===== src/rtl/lutram_fifo32x16.sv =====
// 32x16 first-word-fall-through FIFO on distributed RAM (sync write, async read).
// Status flags are registered from the next count so they always agree with COUNT.
module lutram_fifo32x16 #(
  parameter int unsigned ALMOST_FULL_THR  = 28,
  parameter int unsigned ALMOST_EMPTY_THR = 4,
  parameter bit          IS_CLK_INVERTED  = 1'b0
) (
  input  logic        CLK,
  input  logic        RST_N,
  input  logic        WR_EN,
  input  logic [15:0] WR_DATA,
  input  logic        RD_EN,
  output logic [15:0] RD_DATA,
  output logic        EMPTY,
  output logic        FULL,
  output logic        ALMOST_EMPTY,
  output logic        ALMOST_FULL,
  output logic [5:0]  COUNT,
  output logic        OVERFLOW,
  output logic        UNDERFLOW
);

  localparam logic [5:0] AF_THR = 6'(ALMOST_FULL_THR);
  localparam logic [5:0] AE_THR = 6'(ALMOST_EMPTY_THR);

  // Inverting the clock lets every register share one posedge process.
  logic clk_act;
  assign clk_act = CLK ^ IS_CLK_INVERTED;

  logic [15:0] mem_q [32];
  logic [4:0]  wp_q, wp_d, rp_q, rp_d;
  logic [5:0]  count_q, count_d;
  logic        empty_q, empty_d, full_q, full_d;
  logic        ae_q, ae_d, af_q, af_d;
  logic        ovf_q, ovf_d, unf_q, unf_d;
  logic        wr_acc, rd_acc;

  assign wr_acc = RST_N & WR_EN & ~full_q;
  assign rd_acc = RST_N & RD_EN & ~empty_q;

  always_comb begin
    wp_d    = wp_q;
    rp_d    = rp_q;
    count_d = count_q;
    ovf_d   = 1'b0;
    unf_d   = 1'b0;
    if (!RST_N) begin
      wp_d    = '0;
      rp_d    = '0;
      count_d = '0;
    end else begin
      if (wr_acc) wp_d = wp_q + 5'd1;
      if (rd_acc) rp_d = rp_q + 5'd1;
      if (wr_acc && !rd_acc)      count_d = count_q + 6'd1;
      else if (rd_acc && !wr_acc) count_d = count_q - 6'd1;
      ovf_d = WR_EN & full_q;
      unf_d = RD_EN & empty_q;
    end
    empty_d = (count_d == 6'd0);
    full_d  = (count_d == 6'd32);
    ae_d    = (count_d <= AE_THR);
    af_d    = (count_d >= AF_THR);
  end

  always_ff @(posedge clk_act) begin
    if (wr_acc) mem_q[wp_q] <= WR_DATA;
  end

  always_ff @(posedge clk_act) begin
    wp_q    <= wp_d;
    rp_q    <= rp_d;
    count_q <= count_d;
    empty_q <= empty_d;
    full_q  <= full_d;
    ae_q    <= ae_d;
    af_q    <= af_d;
    ovf_q   <= ovf_d;
    unf_q   <= unf_d;
  end

  assign RD_DATA      = mem_q[rp_q];
  assign EMPTY        = empty_q;
  assign FULL         = full_q;
  assign ALMOST_EMPTY = ae_q;
  assign ALMOST_FULL  = af_q;
  assign COUNT        = count_q;
  assign OVERFLOW     = ovf_q;
  assign UNDERFLOW    = unf_q;

endmodule

===== config.mk =====
export PLATFORM = asap7
export DESIGN_NAME = lutram_fifo32x16
export DESIGN_NICKNAME = d
export VERILOG_FILES = /design/src/rtl/lutram_fifo32x16.sv
export SDC_FILE = /design/constraint.sdc
export NUM_CORES = 1
export LEC_CHECK = 0
export ABC_AREA = 1
export BUFFER_PORTS_ARGS = -buffer_cell BUFx4_ASAP7_75t_R
export CAP_MARGIN = 20
export CORE_MARGIN = 3
export CORE_UTILIZATION = 65
export CORNER = BC
export CTS_CLUSTER_DIAMETER = 10
export CTS_CLUSTER_SIZE = 25
export DETAILED_ROUTE_END_ITERATION = 10
export GPL_TIMING_DRIVEN = 1
export HOLD_SLACK_MARGIN = 12.0
export MAX_ROUTING_LAYER = M5
export PLACE_DENSITY = 0.83
export SLEW_MARGIN = 20
export SYNTH_ARGS = -nofsm -noshare
export SYNTH_HDL_FRONTEND = slang
export SYNTH_SLANG_ARGS = --single-unit
export TNS_END_PERCENT = 100

===== constraint.sdc =====
# times in ps, capacitances in fF
create_clock -name CLK -period 686 [get_ports CLK]
set_input_delay 171.5 -clock CLK [delete_from_list [all_inputs] [get_ports CLK]]
set_output_delay 171.5 -clock CLK [all_outputs]
set_load 3 [all_outputs]

* Word-level counts from Yosys, hierarchy flattened *
Memories as Yosys holds them, arrays and structs flattened. A register that Yosys moved wholly into a read port is not among the register bits.
Cells that the tools add are included.

cells by class
  bitwise operators = 8
  $add $sub $neg = 4
  equal/unequal tests = 1
  order comparisons = 2
  reduce and logical (&&, ||, !) cells = 5
  multiplexer cells = 7

operator list
  cell                                                               count
  2-to-1 mux 6 bit                                                   3
  adder 5 x 1 -> 5 bit, second input constant                        2
  2-to-1 mux 5 bit                                                   2
  adder 6 x 1 -> 6 bit, second input constant                        1
  bitwise AND 1 bit                                                  6
  equality test 6 bit, second input constant                         1
  greater-or-equal comparator 6 x 5 -> 1 bit, second input constant  1
  <= comparator 6 x 3 -> 1 bit, second input constant                1
  zero test 6 bit                                                    1
  subtractor 6 x 1 -> 6 bit, second input constant                   1
  logical AND 1 bit                                                  2
  zero test 1 bit                                                    2
  2-to-1 mux 1 bit                                                   2
  inverter 1 bit                                                     2

word-level totals
  memories kept = 1
  bits in writable memories = 512
  input port bits = 20
  register bits after elaboration = 22

memory list
  name   depth  width  rd ports  clocked after Yosys merged registers in  wr ports  line  RTL
  mem_q  32     16     1         1                                        1         30    logic [15:0] mem_q [32];

* Longest topological paths before layout *
Gate-level depths: netlist (run 1).

  depth after elaboration = 8
  gate-level depth with buffers = 10
  gate-level depth less buffers = 9

* Worst setup path before layout (run 1) *
No wires, ideal clock.

  kind = register to output
  start point = register (tool-made name)
  end point = output RD_DATA[12]
  required time = 514.5 ps
  cell stages (with the launch flop) = 9
  arrival = 182.9 ps
  path buffers = 4
  setup slack = 331.6 ps
  path through = DFFHQNx1 -> BUFx2 -> BUFx2 -> BUFx3 -> BUFx2 -> NOR2x1 -> OAI22x1 -> OAI21x1 -> AOI22x1

RTL lines
  what           line  RTL
  end, declared  13    output logic [15:0] RD_DATA,

==> results of run 1 <==
routing by layer:
layer | track usage, % | routed length, um | vias to the layer above
M3 | 22.6 | 4170 | 1654
M1 | - | - | 9467
M6 | - | 0 | 0
M2 | 24.3 | 3030 | 14100
M5 | 1.39 | 164 | 0
M4 | 2.88 | 1100 | 129
M7 | - | 0 | -
how the worst max path moves through the flow:
stage                        endpoint  slack, ps
after floorplan           RD_DATA[12]        332
after global placement    RD_DATA[10]        138
after detailed placement  RD_DATA[10]        156
after CTS                 RD_DATA[10]         73
after global routing       RD_DATA[7]         37
final                     RD_DATA[10]         42
cell families (layout without fill, tap and decap cells):
group                  count (synthesis)  in the layout
AND/OR/NAND/NOR                      847            847
buffers and inverters                468            325
AO/OA/AOI/OAI                       1132           1132
XOR/XNOR                               5              5
flip-flops                           539            539
critical path, cell delays in order, from the launching register on:
cell,delay (ps)
DFFHQNx3,89
INVx3,60
BUFx16f,35
BUFx6f,42
AO21x1,25
OAI22x1,11
OAI21x1,9
OA21x2,21
AOI22x1,16
BUFx4,24
cell usage after synthesis (42+ instances only):
| library cell | number |
|---|---|
| AO21x1 | 350 |
| OAI22x1 | 86 |
| DFFHQNx1 | 539 |
| BUFx2 | 152 |
| OA21x2 | 443 |
| AO21x2 | 101 |
| INVx1 | 203 |
| AOI21x1 | 42 |
| AND2x2 | 96 |
| NAND2x1 | 404 |
| OAI21x1 | 93 |
| BUFx6f | 53 |
| BUFx3 | 44 |
| NOR2x1 | 280 |
final cells by class:
type / count / share of cell area (%)
clock buffers: 39 / 2.55
clock inverters: 3 / 0.201
inverters: 218 / 2.55
multi-input cells: 1984 / 50.6
flip-flops and latches: 539 / 40.8
well taps: 178 / 1.35
repair buffers: 65 / 1.92
power by group:
group | internal, W | switching (W) | leakage (nW)
sequential | 0.00125 | 0.0000305 | 74.9
clock | 0.000403 | 0.000409 | 9.91
combinational | 0.000189 | 0.000226 | 193
flip-flops by register name (all words and copies together), names as in the netlist, 5 cells and up, named ones only:
name   cells
COUNT      6
wp_q       5
mem_q    512
rp_q       5
cells in the final DEF, fill, tap and decap left out, types with 3 or more instances in the layout:
cell type,instances
DFFHQNx1,536
OA21x2,443
NAND2x1,404
AO21x1,350
NOR2x1,280
INVx1,202
AO21x2,101
AND2x2,96
OAI21x1,93
OAI22x1,86
BUFx4,47
AOI21x1,42
NAND2x2,34
BUFx16f,25
AOI22x1,16
AND3x1,16
INVx2,13
BUFx6f,9
BUFx2,8
BUFx3,6
NAND3x1,5
XOR2x2,5
NOR2x2,5
INVx3,3
BUFx8,3
BUFx12,3
through the flow:
stage | setup WS (ps) | instance area [um2] | total power (W) | std cells
2_1_floorplan | 332 | 385 | 0.00167 | 2991
3_3_place_gp | 138 | 374 | 0.00173 | 2979
3_5_place_dp | 156 | 375 | 0.00173 | 2984
4_1_cts | 73.4 | 385 | 0.00250 | 3026
5_1_grt | 36.7 | 385 | 0.00255 | 3026
6_report | 42.4 | 385 | 0.00251 | 3026
==> results.sh, run 1 <==
export IMPL_status="completed"
export IMPL_multi_input_area_um2=195
export IMPL_synth_compound_area_share_pct=30.4
export IMPL_hold_worst_slack_ps=44.4
export IMPL_drtAntennaViolNets=0
export IMPL_cp_required_ps=515
export IMPL_grt_max_degree=142
export IMPL_final_util_pct=66.0
export IMPL_final_nets=2854
export IMPL_synth_xor_area_share_pct=0.208
export IMPL_wl_per_cell_um=2.80
export IMPL_hold_path_end="UNDERFLOW$_SDFF_PN0_"
export IMPL_drv_cap=0
export IMPL_netlist_area_um2=385
export IMPL_fin_skew_ps=10.4
export IMPL_relSlewSlack_pct=8.02
export IMPL_synth_top_area_cell="DFFHQNx1"
export IMPL_hp_class="flop to flop"
export IMPL_cts_buffer_depth=3
export IMPL_fmax_mhz=1550
export IMPL_vias=25400
export IMPL_clk_pin_slew_ps=14
export IMPL_path_class="flop to output pin"
export IMPL_power_per_cell_area_nw_per_um2=6500
export IMPL_wirelength_mm=8.46
export IMPL_hold_start="EMPTY$_DFF_P_"
export IMPL_die_h_um=30.3
export IMPL_worstReg2RegEnd="mem_q[2][7]$_DFFE_PP_"
export IMPL_yosysUniqueCellTypes=28
export IMPL_clock_root_buffer="BUFx8"
export IMPL_synth_seq_area_share_pct=40.9
export IMPL_grt_setup_unrepaired="no"
export IMPL_cts_sinks=539
export IMPL_syn2layout_area_growth_pct=0.133
export IMPL_synth_comb_area_leader="compound AO/OA/AOI/OAI gates"
export IMPL_numCtsBuffers=26
export IMPL_finalSetupViolCount=0
export IMPL_async_reset_ff_share_pct=0
export IMPL_worst_setup_path_start_kind="flop"
export IMPL_yosys_area_top_type_share_pct=40.9
export IMPL_synth_area_leaders="DFFHQNx1 (41%), OA21x2 (12%), NAND2x1 (9.2%)"
export IMPL_overflow=0
export IMPL_drv_slew=0
export IMPL_htreeDepth=1
export IMPL_fin_crit_sh_pct=93.8
export IMPL_period_needed_ps=644
export IMPL_grt_pass1_vias=22900
export IMPL_endpoint_kind="output pin"
export IMPL_route_detailed_drc=0
export IMPL_die_area_um2=920
export IMPL_grt_pass1_wl_mm=12.7
export IMPL_num_io_pins=48
export IMPL_fillers=2866
export IMPL_hold_viol_final=0
export IMPL_vdd_drop_max_mv=2.67
export IMPL_synth_ff_type="DFFHQNx1"
export IMPL_syn_inst=2991
export IMPL_syn_nets=3011
export IMPL_ys_warn_count=1
export IMPL_clock_latency_ps=77
export IMPL_cts_tree="built"
export IMPL_whs_path_depth=1
export IMPL_synth_seq_cells=539
export IMPL_num_rows=89
export IMPL_yosys_area_share_simple_pct=20.1
export IMPL_cp_arrival_ps=472
export IMPL_start_util_pct=65.9
export IMPL_p_leak_nw=278
export IMPL_seq_area_um2=157
export IMPL_detailed_place_hpwl_mm=4.72
export IMPL_rrSetupSlack_ps=367
export IMPL_worst_pin_slew_ps=294
export IMPL_core_area_um2=584
export IMPL_post_cts_repair_setup_buffers=0
export IMPL_cts_hold_buf=0
export IMPL_synthAdderAreaFrac_pct=0
export IMPL_drt_first_pass_iters=4
export IMPL_diodes=0
export IMPL_via_per_inst=8.39
export IMPL_portBuffers=47
export IMPL_crit_fanout=52
export IMPL_dieWidth_um=30.3
export IMPL_postCtsResizedCells=0
export IMPL_gp_congestion=0.607
export IMPL_grtUsageTotal_pct=13.8
export IMPL_drtIter0Drc=495
export IMPL_timing_rr_start="FULL$_DFF_P_"
export IMPL_avgSynthCellArea_um2=0.129
export IMPL_reg2reg_depth=6
export IMPL_drive_gt1_share_pct=28.5
export IMPL_tns_ps=0
(Power assumes the default switching activity.)
==> inputs of run 2 (changes only) <==
CORE_ASPECT_RATIO = 1.1   (was unset)
CTS_CLUSTER_DIAMETER = 30   (was 10)
PLACE_DENSITY = 0.95   (was 0.83)
==> results.sh, run 2 (same netlist as run 1, synthesis figures left out) <==
export IMPL_top_register="mem_q"
export IMPL_worst_pin_slew_ps=211
export IMPL_grt_max_degree=101
export IMPL_drtAntennaViolNets=0
export IMPL_num_rows=93
export IMPL_largest_reg_flops=512
export IMPL_cts_buffer_depth=3
export IMPL_wl_m3_mm=4.12
export IMPL_cp_arrival_ps=488
export IMPL_cts_tree="built"
export IMPL_rrSetupSlack_ps=368
export IMPL_layout_common_cells="DFFHQNx1 (536), OA21x2 (443), NAND2x1 (404), AO21x1 (350), NOR2x1 (280)"
export IMPL_fin_skew_ps=8.91
export IMPL_hp_class="flop to flop"
export IMPL_wirelength_m2_mm=2.66
export IMPL_route_detailed_drc=0
export IMPL_vdd_drop_max_mv=2.50
export IMPL_start_util_pct=66.1
export IMPL_fmax_mhz=1520
export IMPL_num_io_pins=48
export IMPL_p_total_w=0.00241
export IMPL_numCtsBuffers=25
export IMPL_portBuffers=47
export IMPL_crit_fanout=60
export IMPL_htreeDepth=1
export IMPL_mostFrequentLayoutCell="DFFHQNx1"
export IMPL_final_nets=2855
export IMPL_endpoint_kind="output pin"
export IMPL_diodes=0
export IMPL_post_cts_repair_setup_buffers=0
export IMPL_clock_latency_ps=75
export IMPL_p_leak_nw=277
export IMPL_vias=25400
export IMPL_grt_pass1_wl_mm=12.4
export IMPL_tns_ps=0
export IMPL_drv_slew=0
export IMPL_overflow=0
export IMPL_core_area_um2=582
export IMPL_grt_setup_unrepaired="no"
export IMPL_grt_busiest_layer="M2"
export IMPL_period_needed_ps=659
export IMPL_grtUsagem3_pct=22.2
export IMPL_clock_root_buffer="BUFx8"
export IMPL_cts_hold_buf=0
export IMPL_postCtsResizedCells=0
export IMPL_cp_endpoint="RD_DATA[1]"
export IMPL_grtUsageTotal_pct=13.3
export IMPL_worst_setup_path_start_kind="flop"
export IMPL_gp_congestion=0.617
export IMPL_drtIter0Drc=531
export IMPL_power_per_cell_area_nw_per_um2=6280
export IMPL_cp_required_ps=515
export IMPL_die_h_um=31.5
export IMPL_finalSetupViolCount=0
export IMPL_drv_cap=0
export IMPL_cts_sinks=539
export IMPL_hold_viol_final=0
export IMPL_path_class="flop to output pin"
export IMPL_hold_worst_slack_ps=44.7
export IMPL_grtUsagem4_pct=2.23
export IMPL_dieWidth_um=29.2
export IMPL_status="completed"
export IMPL_detailed_place_hpwl_mm=4.78
export IMPL_wl_per_cell_um=2.68
export IMPL_syn2layout_area_growth_pct=-0.224
export IMPL_wl_m4_mm=1.15
export IMPL_reg2reg_depth=6
export IMPL_worstReg2RegEnd="mem_q[16][10]$_DFFE_PP_"
export IMPL_drive_gt1_share_pct=28.4
export IMPL_via_per_inst=8.37
export IMPL_clk_pin_slew_ps=17
export IMPL_relSlewSlack_pct=33.9
export IMPL_fin_crit_sh_pct=96.1
export IMPL_grt_pass1_vias=23200
export IMPL_wirelength_mm=8.11
export IMPL_grt_use_m2_pct=23.1
export IMPL_die_area_um2=920
export IMPL_timing_rr_start="FULL$_DFF_P_"
export IMPL_drt_first_pass_iters=4
==> run 2: metrics by stage <==
stage	setup slack (ps)	instances	instance area (um2)	utilization, %
floorplan	332	2991	385	-
global placement	147	2987	374	64.3
detailed placement	147	2994	375	64.5
CTS	67.7	3029	384	66.0
global route	32.2	3029	384	66.0
finish	26.6	3029	384	66.0
==> run 2: worst max-delay path: stages (launching register included) <==
cell and delay [ps]:
DFFHQNx3 94, INVx3 70, BUFx6f 52, AO21x1 27, OAI22x1 11, OAI21x1 9
OA21x2 22, AOI22x1 15, BUFx4 24
==> run 2: report_power, final <==
group / switching (W) / internal, W / total [W]
Clock: 0.000390 / 0.000334 / 0.000724
Combinational: 0.000224 / 0.000184 / 0.000408
Sequential: 0.0000311 / 0.00125 / 0.00128
Total: 0.000645 / 0.00177 / 0.00241
==> run 2: how the worst min path moves through the flow <==
stage,from,depth (start not counted),end,slack [ps]
floorplan,EMPTY$_DFF_P_,1,UNDERFLOW$_SDFF_PN0_,43
global placement,mem_q[19][14]$_DFFE_PP_,2,mem_q[19][14]$_DFFE_PP_,44
detailed placement,mem_q[27][1]$_DFFE_PP_,2,mem_q[27][1]$_DFFE_PP_,44
CTS,mem_q[27][1]$_DFFE_PP_,2,mem_q[27][1]$_DFFE_PP_,45
global route,mem_q[27][1]$_DFFE_PP_,2,mem_q[27][1]$_DFFE_PP_,45
finish,mem_q[31][3]$_DFFE_PP_,2,mem_q[31][3]$_DFFE_PP_,45
==> run 2: routing by layer <==
metal	vias to the layer above	part of all wire, %
M5	0	2.2
M4	148	14
M6	0	0
M7	-	0
M2	13900	33
M3	1827	51
M1	9463	-
==> run 2: cell type report <==
class,instances,area [um2]
clock inverters,1,0.321
repair buffers,67,7.83
multi-input cells,1984,195
fillers,2565,198
clock buffers,34,8.24
well taps,186,5.42
inverters,218,9.83
flip-flops and latches,539,157
==> inputs of run 3 (changes only) <==
==> constraint.sdc (replaced) <==
# times in ps, capacitances in fF
create_clock -name CLK -period 686 [get_ports CLK]
set_input_delay 34.3 -clock CLK [delete_from_list [all_inputs] [get_ports CLK]]
set_output_delay 34.3 -clock CLK [all_outputs]
set_load 3 [all_outputs]
==> results.sh, run 3 (same netlist as run 1, synthesis figures left out) <==
export IMPL_stdcell_area_um2=386
export IMPL_detailed_place_hpwl_mm=4.72
export IMPL_drtAntennaViolNets=0
export IMPL_fillers=2510
export IMPL_fin_skew_ps=8.27
export IMPL_cp_arrival_ps=522
export IMPL_cp_endpoint="RD_DATA[3]"
export IMPL_status="completed"
export IMPL_start_util_pct=66.1
export IMPL_mostFrequentLayoutCell="DFFHQNx1"
export IMPL_clock_root_buffer="BUFx8"
export IMPL_postCtsResizedCells=0
export IMPL_reg2reg_depth=6
export IMPL_grt_pass1_wl_mm=12.6
export IMPL_num_rows=93
export IMPL_grtUsageTotal_pct=13.5
export IMPL_hp_class="input port to flop"
export IMPL_cts_tree="built"
export IMPL_hold_worst_slack_ps=19.5
export IMPL_relSlewSlack_pct=15.3
export IMPL_timing_rr_start="FULL$_DFF_P_"
export IMPL_fmax_mhz=1800
export IMPL_cts_buffer_depth=3
export IMPL_largest_reg_flops=512
export IMPL_clk_pin_slew_ps=14
export IMPL_clock_latency_ps=75
export IMPL_syn2layout_area_growth_pct=0.364
export IMPL_die_area_um2=920
export IMPL_overflow=0
export IMPL_drt_first_pass_iters=6
export IMPL_worst_setup_path_start_kind="flop"
export IMPL_core_area_um2=582
export IMPL_wirelength_mm=8.31
export IMPL_worstReg2RegEnd="mem_q[8][5]$_DFFE_PP_"
export IMPL_whs_path_depth=5
export IMPL_portBuffers=47
export IMPL_layout_common_cells="DFFHQNx1 (536), OA21x2 (443), NAND2x1 (404), AO21x1 (350), NOR2x1 (280)"
export IMPL_gp_congestion=0.621
export IMPL_fin_crit_sh_pct=81.1
export IMPL_crit_fanout=86
export IMPL_top_register="mem_q"
export IMPL_via_per_inst=8.38
export IMPL_vias=25700
export IMPL_tns_ps=0
export IMPL_diodes=0
export IMPL_worst_pin_slew_ps=271
export IMPL_dieWidth_um=29.2
export IMPL_route_detailed_drc=0
export IMPL_drv_cap=0
export IMPL_htreeDepth=1
export IMPL_place_area_um2=374
export IMPL_drive_gt1_share_pct=29.3
export IMPL_num_io_pins=48
export IMPL_p_leak_nw=277
export IMPL_final_nets=2900
export IMPL_hold_start="RD_EN"
export IMPL_die_h_um=31.5
export IMPL_hold_viol_final=0
export IMPL_finalSetupViolCount=0
export IMPL_grt_setup_unrepaired="no"
export IMPL_grt_pass1_vias=23600
export IMPL_drtIter0Drc=498
export IMPL_vdd_drop_max_mv=2.56
export IMPL_cp_required_ps=652
export IMPL_grt_max_degree=119
export IMPL_power_per_cell_area_nw_per_um2=6220
export IMPL_numCtsBuffers=25
export IMPL_wl_per_cell_um=2.71
export IMPL_endpoint_kind="output pin"
export IMPL_rrSetupSlack_ps=370
export IMPL_path_class="flop to output pin"
export IMPL_period_needed_ps=556
export IMPL_drv_slew=0
export IMPL_cts_sinks=539
export IMPL_final_util_pct=66.4
## run 3: timing repair
action                    4_1_cts  5_1_grt
hold buffers                   46        1
hold endpoints to repair      365        1
setup buffers                   0        0
## run 3: worst min-delay path by stage
stage                               to  slack (ps)
2_1_floorplan      OVERFLOW$_SDFF_PN0_          37
3_3_place_gp   mem_q[19][13]$_DFFE_PP_          44
3_5_place_dp    mem_q[19][6]$_DFFE_PP_          44
4_1_cts          mem_q[2][4]$_DFFE_PP_          13
5_1_grt           rp_q[0]$_SDFFE_PN0P_          16
6_report          rp_q[0]$_SDFFE_PN0P_          19
## run 3: final cells by class
| type | count | area (um2) | area share [%] |
|---|---|---|---|
| multi-input cells | 1984 | 195 | 50.5 |
| repair buffers | 112 | 10.7 | 2.76 |
| flip-flops and latches | 539 | 157 | 40.7 |
| inverters | 218 | 9.83 | 2.54 |
| clock inverters | 1 | 0.321 | 0.0831 |
| clock buffers | 26 | 7.65 | 1.98 |
| well taps | 186 | 5.42 | 1.40 |
## run 3: power by group
| part | total (W) | internal, W | switching [W] | leakage (nW) |
|---|---|---|---|---|
| clock network | 0.000704 | 0.000319 | 0.000385 | 7.81 |
| registers | 0.00128 | 0.00125 | 0.0000330 | 74.9 |
| logic | 0.000415 | 0.000191 | 0.000224 | 194 |
| total | 0.00240 | 0.00176 | 0.000642 | 277 |
## run 3: layer usage
layer	track usage, %	up-vias	wire length (um)
M1	-	9545	-
M2	23.0	13900	2650
M3	22.7	2031	4200
M4	2.72	194	1240
M5	1.62	0	214
M6	-	0	0
M7	-	-	0
## run 3: through the flow
step	power [W]	worst slack, ps	std cells
2_1_floorplan	0.00167	469	2991
3_3_place_gp	0.00172	263	2988
3_5_place_dp	0.00173	285	2991
4_1_cts	0.00239	203	3064
5_1_grt	0.00244	158	3066
6_report	0.00240	130	3066
## run 3: worst max-delay path, cell delays in order (launching register included)
cell and delay [ps]:
DFFHQNx3 109, BUFx6f 46, BUFx3 80, AO21x1 31, AO21x1 18, AOI21x1 10, OA21x2 20, AOI22x1 10
BUFx4 23
